<file path="config.mk">
export PLATFORM = asap7
export DESIGN_NAME = uart_alu_engine
export DESIGN_NICKNAME = d
export VERILOG_FILES = /design/src/rtl/uart_alu_pkg.sv /design/src/rtl/uart_alu_acc.sv /design/src/rtl/uart_alu_engine.sv
export SDC_FILE = /design/constraint.sdc
export NUM_CORES = 2
export LEC_CHECK = 0
export BUFFER_PORTS_ARGS = -buffer_cell BUFx2_ASAP7_75t_R
export CAP_MARGIN = 20
export CORE_ASPECT_RATIO = 1.25
export CORE_MARGIN = 1
export CORE_UTILIZATION = 45
export CORNER = BC
export CTS_BUF_LIST = BUFx16f_ASAP7_75t_R
export DETAILED_ROUTE_END_ITERATION = 7
export SETUP_SLACK_MARGIN = 5.0
export SLEW_MARGIN = 20
export SYNTH_ARGS = -nofsm -noshare
export SYNTH_HDL_FRONTEND = slang
export SYNTH_SLANG_ARGS = --single-unit
</file>
<file path="constraint.sdc">
# times in ps, capacitances in fF
create_clock -name clk_i -period 1250 [get_ports clk_i]
set_input_delay 250 -clock clk_i [delete_from_list [all_inputs] [get_ports clk_i]]
set_output_delay 250 -clock clk_i [all_outputs]
set_load 5 [all_outputs]
</file>
<file path="src/rtl/uart_alu_pkg.sv">
// Shared constants and types for the UART packet ALU engine.
// Opcodes, FSM state encoding, framing constants and link timing.
package uart_alu_pkg;

  localparam logic [7:0] OP_ECHO = 8'hEC;
  localparam logic [7:0] OP_ADD  = 8'hA0;
  localparam logic [7:0] OP_MUL  = 8'hA1;

  localparam int         HDR_LEN  = 4;
  localparam logic [7:0] ERR_BYTE = 8'hEE;

  localparam int BAUD_RATE   = 115200;
  localparam int CLK_FREQ_HZ = 50_000_000;

  typedef enum logic [3:0] {
    IDLE,
    RSV,
    LEN_LO,
    LEN_HI,
    ECHO,
    COLLECT,
    COMPUTE,
    SEND,
    DRAIN
  } state_t;

  function automatic logic is_arith(input logic [7:0] op);
    return (op == OP_ADD) || (op == OP_MUL);
  endfunction

endpackage

</file>
<file path="src/rtl/uart_alu_acc.sv">
// Operand assembler and add/mul reducer; bytes shift in LSB-first, a completed
// operand stays pending until the FSM strobes fold (result already includes it).
module uart_alu_acc
  import uart_alu_pkg::*;
#(
  parameter int width_p     = 32,
  parameter int cnt_width_p = 16
) (
  input  logic               clk,
  input  logic               rst,
  input  logic               clear,
  input  logic               load,
  input  logic               fold,
  input  logic               mul,
  input  logic [7:0]         byte_in,
  output logic               pending,
  output logic [width_p-1:0] result
);

  localparam logic [3:0] LAST_BYTE = 4'(width_p / 8 - 1);

  logic [width_p-1:0]     op_sr;
  logic [width_p-1:0]     acc;
  logic [width_p-1:0]     folded;
  logic [3:0]             byte_cnt;
  logic [cnt_width_p-1:0] op_cnt;

  always_comb begin
    folded = op_sr;
    if (op_cnt != '0) begin
      if (mul) folded = acc * op_sr;
      else     folded = acc + op_sr;
    end
    result = pending ? folded : acc;
  end

  always_ff @(posedge clk or posedge rst) begin
    if (rst) begin
      op_sr    <= '0;
      acc      <= '0;
      byte_cnt <= '0;
      pending  <= 1'b0;
      op_cnt   <= '0;
    end else if (clear) begin
      op_sr    <= '0;
      acc      <= '0;
      byte_cnt <= '0;
      pending  <= 1'b0;
      op_cnt   <= '0;
    end else begin
      if (fold) begin
        acc     <= folded;
        op_cnt  <= op_cnt + cnt_width_p'(1);
        pending <= 1'b0;
      end
      // A new completion in the same cycle as a fold re-arms pending.
      if (load) begin
        op_sr <= (op_sr >> 8) | (width_p'(byte_in) << (width_p - 8));
        if (byte_cnt == LAST_BYTE) begin
          byte_cnt <= '0;
          pending  <= 1'b1;
        end else begin
          byte_cnt <= byte_cnt + 4'd1;
        end
      end
    end
  end

endmodule

</file>
<file path="src/rtl/uart_alu_engine.sv">
// Length-framed packet ALU between UART RX/TX byte streams (echo, add, mul).
// First result byte 2 cycles after last RX byte; RX held off in COMPUTE/SEND. Option: UART_ALU_ERR_RESP_EN.
module uart_alu_engine
  import uart_alu_pkg::*;
#(
  parameter int datawidth_p     = 8,
  parameter int operand_width_p = 32,
  parameter int len_width_p     = 16
) (
  input  logic                   clk_i,
  input  logic                   rst_i,
  input  logic [datawidth_p-1:0] rx_data_i,
  input  logic                   rx_valid_i,
  output logic                   rx_ready_o,
  output logic [datawidth_p-1:0] tx_data_o,
  output logic                   tx_valid_o,
  input  logic                   tx_ready_i,
  output logic                   busy_o,
  output logic [7:0]             err_count_o
);

  localparam int NB = operand_width_p / 8;

  state_t state, state_d;

  logic [7:0]                 opcode;
  logic [7:0]                 len_lo;
  logic [len_width_p-1:0]     remaining;
  logic [len_width_p-1:0]     pkt_len;
  logic [operand_width_p-1:0] res_sr;
  logic [operand_width_p-1:0] res_shift;
  logic [3:0]                 send_cnt;
  logic [7:0]                 tx_dat;
  logic                       tx_vld;
  logic [7:0]                 err_cnt;

  logic rdy, tx_fire, bad;
  logic op_load, len_lo_load, rem_load, rem_dec;
  logic acc_clear, acc_load, acc_fold;
  logic tx_echo, tx_res, tx_err, tx_next, tx_done, err_inc;
  logic                       pending;
  logic [operand_width_p-1:0] result;

  assign pkt_len   = len_width_p'({rx_data_i, len_lo});
  assign res_shift = res_sr >> 8;
  assign tx_fire   = tx_vld & tx_ready_i;

  assign rx_ready_o  = rdy & ~rst_i;
  assign tx_valid_o  = tx_vld;
  assign tx_data_o   = tx_dat;
  assign busy_o      = (state != IDLE);
  assign err_count_o = err_cnt;

  uart_alu_acc #(
    .width_p     (operand_width_p),
    .cnt_width_p (len_width_p)
  ) u_acc (
    .clk     (clk_i),
    .rst     (rst_i),
    .clear   (acc_clear),
    .load    (acc_load),
    .fold    (acc_fold),
    .mul     (opcode == OP_MUL),
    .byte_in (rx_data_i),
    .pending (pending),
    .result  (result)
  );

  always_ff @(posedge clk_i or posedge rst_i) begin
    if (rst_i) state <= IDLE;
    else       state <= state_d;
  end

  always_comb begin
    state_d     = state;
    rdy         = 1'b0;
    bad         = 1'b0;
    op_load     = 1'b0;
    len_lo_load = 1'b0;
    rem_load    = 1'b0;
    rem_dec     = 1'b0;
    acc_clear   = 1'b0;
    acc_load    = 1'b0;
    acc_fold    = 1'b0;
    tx_echo     = 1'b0;
    tx_res      = 1'b0;
    tx_err      = 1'b0;
    tx_next     = 1'b0;
    tx_done     = 1'b0;
    err_inc     = 1'b0;
    case (state)
      IDLE: begin
        rdy = 1'b1;
        if (rx_valid_i) begin
          op_load   = 1'b1;
          acc_clear = 1'b1;
          state_d   = RSV;
        end
      end
      RSV: begin
        rdy = 1'b1;
        if (rx_valid_i) state_d = LEN_LO;
      end
      LEN_LO: begin
        rdy = 1'b1;
        if (rx_valid_i) begin
          len_lo_load = 1'b1;
          state_d     = LEN_HI;
        end
      end
      LEN_HI: begin
        rdy = 1'b1;
        if (rx_valid_i) begin
          rem_load = 1'b1;
          if (pkt_len < len_width_p'(HDR_LEN)) begin
            bad = 1'b1;
          end else if (pkt_len == len_width_p'(HDR_LEN)) begin
            if (opcode == OP_ECHO)     state_d = IDLE;
            else if (is_arith(opcode)) state_d = COMPUTE;
            else                       bad     = 1'b1;
          end else begin
            if (opcode == OP_ECHO)     state_d = ECHO;
            else if (is_arith(opcode)) state_d = COLLECT;
            else                       state_d = DRAIN;
          end
        end
      end
      ECHO: begin
        rdy = (!tx_vld || tx_ready_i) && (remaining != '0);
        if (rx_valid_i && rdy) begin
          tx_echo = 1'b1;
          rem_dec = 1'b1;
        end else if (tx_fire) begin
          tx_done = 1'b1;
        end
        if (remaining == '0 && (!tx_vld || tx_fire)) state_d = IDLE;
      end
      COLLECT: begin
        rdy      = 1'b1;
        acc_fold = pending;
        if (rx_valid_i) begin
          acc_load = 1'b1;
          rem_dec  = 1'b1;
          if (remaining == len_width_p'(1)) state_d = COMPUTE;
        end
      end
      COMPUTE: begin
        acc_fold = pending;
        tx_res   = 1'b1;
        state_d  = SEND;
      end
      SEND: begin
        if (tx_fire) begin
          if (send_cnt == 4'd0) begin
            tx_done = 1'b1;
            state_d = IDLE;
          end else begin
            tx_next = 1'b1;
          end
        end
      end
      DRAIN: begin
        rdy = 1'b1;
        if (rx_valid_i) begin
          rem_dec = 1'b1;
          if (remaining == len_width_p'(1)) bad = 1'b1;
        end
      end
      default: state_d = IDLE;
    endcase

    if (bad) begin
      err_inc = 1'b1;
`ifdef UART_ALU_ERR_RESP_EN
      tx_err  = 1'b1;
      state_d = SEND;
`else
      state_d = IDLE;
`endif
    end
  end

  always_ff @(posedge clk_i or posedge rst_i) begin
    if (rst_i) begin
      opcode    <= '0;
      len_lo    <= '0;
      remaining <= '0;
      res_sr    <= '0;
      send_cnt  <= '0;
      tx_dat    <= '0;
      tx_vld    <= 1'b0;
      err_cnt   <= '0;
    end else begin
      if (op_load)     opcode <= rx_data_i;
      if (len_lo_load) len_lo <= rx_data_i;

      if (rem_load)     remaining <= pkt_len - len_width_p'(HDR_LEN);
      else if (rem_dec) remaining <= remaining - len_width_p'(1);

      if (err_inc && err_cnt != 8'hFF) err_cnt <= err_cnt + 8'd1;

      if (tx_res) begin
        res_sr   <= result;
        tx_dat   <= result[7:0];
        tx_vld   <= 1'b1;
        send_cnt <= 4'(NB - 1);
      end else if (tx_err) begin
        tx_dat   <= ERR_BYTE;
        tx_vld   <= 1'b1;
        send_cnt <= 4'd0;
      end else if (tx_echo) begin
        tx_dat <= rx_data_i;
        tx_vld <= 1'b1;
      end else if (tx_next) begin
        res_sr   <= res_shift;
        tx_dat   <= res_shift[7:0];
        send_cnt <= send_cnt - 4'd1;
      end else if (tx_done) begin
        tx_vld <= 1'b0;
      end
    end
  end

endmodule

</file>
==> flow_summary_export.csv <==
group,metric,value,unit
setup_path,critPathMaxFanout,28,
clock_network,clk_pin_slew,12,ps
grt,track_usage,12.2,%
floorplan,core-area,859,µm²
clock_network,postCtsHoldBufs,0,
setup_path,worstSetupPathType,"reg -> reg",
finish,syn_to_final_growth,4.19,%
clock_network,cts_max_path_buffers,2,
logic_synthesis,ys_ff_latch,166,
logic_synthesis,ys.warnings.count,1,
timing,drv_slew,0,
place,hpwl,7290,µm
clock_network,cts.sinks,166,
timing,grt_setup_unrepaired,"false",
clock_network,cts_root_buffer,"BUFx16f",
routing,vias_per_cell,7.46,
routing,drtIter0Drc,586,
hold_path,hp-class,"reg -> reg",
grt,globalRoute.totalOverflow,0,
floorplan,die_area,989,µm²
clock_network,cts_max_level,4,
logic_synthesis,synth_top_area_share,20.8,%
setup_path,crit_arrival,885,ps
logic_synthesis,yosys-top-cells-area,"FAx1, DFFASRHQNx1, NOR2x1",
routing,routed_wl,10000,µm
logic_synthesis,synth_area_leader_cell,"FAx1",
setup_path,critical_path_required,1281,ps
floorplan,start_util,45.4,%
place,dp.cells,3672,
timing,fmax,1170,MHz
floorplan,die_x,28.3,µm
logic_synthesis,yosys-top-cells-count,"INVx1, NOR2x1, FAx1",
place,globalplace.congestion,0.603,
clock_network,numCtsBuffers,17,
place,pre_cts_ws,409,ps
timing,holdWs,38.3,ps
timing,finalSetupTns,0,ps
logic_synthesis,syn_avg_cell_area,0.117,µm²
floorplan,rows,121,
routing,wl_per_cell,2.70,µm
logic_synthesis,synth_area,390,µm²
grt,grt_max_degree,113,
timing,clock_skew,8.45,ps
timing,finalWorstSetupSlack,396,ps
logic_synthesis,syn_inst,3344,
place,io_buffers,30,
logic_synthesis,ys_seq_area_share,16.1,%
routing,route.vias.total,27600,
clock_network,cts_tree,"built",
run_status,status,"finished clean",
routing,antenna_left,0,
logic_synthesis,synth.most_common_cell,"INVx1",
flow_run,cap_violations,0,
routing,dr.pass1.iters,4,
power_and_ir_drop,p_leak,0.272,µW
power_and_ir_drop,finalPower,639,µW
timing,finalHoldViolCount,0,
floorplan,ios,31,
setup_path,end_kind,"flop",
timing,setup_viol,0,
clock_network,ctsResizeCount,0,
logic_synthesis,synth_cell_types,44,
setup_path,crit_path_start_kind,"flop",
timing,period_share,68.3,%
timing,maxSlewHeadroom,27.6,%
floorplan,die_h,34.9,µm
clock_network,postCtsSetupRepairBufs,0,
grt,grt_pass1_vias,25500,
logic_synthesis,ys.flop_type,"DFFASRHQNx1",
finish,num-nets-final,3799,
timing,tightest_slew,232,ps
routing,route.detailed.drc,0,
finish,n_antenna_cell,0,
clock_network,clk-insertion-delay-late,52,ps
logic_synthesis,async_reset_ff_share,100,%
finish,final_layout_size_suffix_gt1_share,23.8,%
power_and_ir_drop,power_density,1570,nW/µm²
power_and_ir_drop,worst_ir_drop_vdd,1.56,mV
timing,period_needed,854,ps
grt,grt_pass1_wl,14900,µm
finish,finalNonFillerCells,3706,
layout make-up:
class	count	area [µm²]
inverter	736	32.2
sequential	166	62.9
tie	166	7.26
clock buffer	17	5.45
timing repair buffer	78	6.74
clock inverter	15	3.89
tap	303	8.84
fill	4739	453
multi-input combinational	2225	279
cell families (layout without fill, tap and decap cells):
| group | after synthesis | after routing | share of synthesized area [%] |
|---|---|---|---|
| simple gates | 1001 | 1001 | 22.8 |
| xor+xnor | 290 | 290 | 12.0 |
| flops | 166 | 166 | 16.1 |
| other cells | 1 | 166 | 0.0112 |
| buf+inv | 952 | 846 | 12.3 |
| fa+ha+maj | 459 | 459 | 22.9 |
| compound gates | 475 | 475 | 13.9 |
state kept, by name, indices dropped and copies added (netlist names):
name / cells
opcode: 8
err_count_o: 8
u_acc.op_sr: 32
len_lo: 8
tx_valid_o: 1
u_acc.pending: 1
state: 4
remaining: 16
send_cnt: 4
u_acc.byte_cnt: 4
u_acc.acc: 32
u_acc.op_cnt: 16
res_sr: 24
tx_data_o: 8
cell usage in the layout, fill, tap and decap left out, types with 4 or more instances in the layout:
cell,n
INVx1,735
NOR2x1,533
FAx1,397
XNOR2x2,186
DFFASRHQNx1,166
TIEHIx1,166
OR2x2,127
AO21x1,117
OA21x2,106
XOR2x2,97
NAND2x1,97
OR3x1,74
MAJx2,62
AND3x1,60
AND2x2,57
OAI21x1,50
OA211x2,45
BUFx3,43
AO32x1,36
OAI22x1,34
BUFx2,30
AOI21x1,28
OR4x1,20
AO221x1,18
BUFx16f,17
AND4x1,13
AO22x1,8
XNOR2x1,7
OR5x1,6
AND5x1,6
AOI221x1,6
AOI22x1,6
OA31x2,5
NOR3x1,5
OA22x2,5
INVx5,4
CKINVDCx8,4
BUFx6f,4
worst max-delay path, stage by stage (launching register included):
cell and delay, ps:
DFFASRHQNx1 115, BUFx3 53, OR2x2 35, MAJx2 24, FAx1 46, FAx1 57
FAx1 43, INVx1 16, FAx1 51, FAx1 56, FAx1 54, FAx1 24
XOR2x2 31, XNOR2x2 25, XNOR2x2 20, XNOR2x2 25, XNOR2x2 21, XNOR2x2 25
XNOR2x2 21, XNOR2x1 17, AO31x2 17, AO21x1 15, AO21x1 14
worst paths after layout:
check / start / end / slack, ps / depth (start not counted)
min in group asynchronous: rst_i / err_count_o[5]$_DFFE_PP0P_ / 228 / 3
worst min-delay path: res_sr[16]$_DFFE_PP0P_ / res_sr[16]$_DFFE_PP0P_ / 38 / 1
worst min register to register: res_sr[16]$_DFFE_PP0P_ / res_sr[16]$_DFFE_PP0P_ / 38 / 1
worst max register to register: u_acc.acc[1]$_DFFE_PP0P_ / res_sr[31]$_DFFE_PP0P_ / 396 / 22
worst max-delay path: u_acc.acc[1]$_DFFE_PP0P_ / res_sr[31]$_DFFE_PP0P_ / 396 / 22
max in group asynchronous: rst_i / u_acc.acc[23]$_DFFE_PP0P_ / 863 / 4
report_power, final:
group	total (µW)	switching (µW)	internal [µW]	leakage, µW
sequential	226	36.2	190	0.0183
combinational	164	93.5	70.2	0.246
clock	248	111	137	0.00723
metrics by stage:
stage	instance area (µm²)	util, %
after global routing	406	47.3
after detailed placement	397	46.2
after CTS	406	47.2
after global placement	396	46.1
final	406	47.3
after floorplan	397	-
layer usage:
| layer | global-route usage [%] | vias up | wire, µm |
|---|---|---|---|
| M1 | - | 9236 | - |
| M2 | 26.0 | 16600 | 3230 |
| M3 | 29.1 | 1699 | 5760 |
| M4 | 1.91 | 111 | 898 |
| M5 | 1.41 | 0 | 133 |
| M6 | 0 | 0 | 0 |
| M7 | 0 | - | 0 |
(Power assumes the default switching activity.)
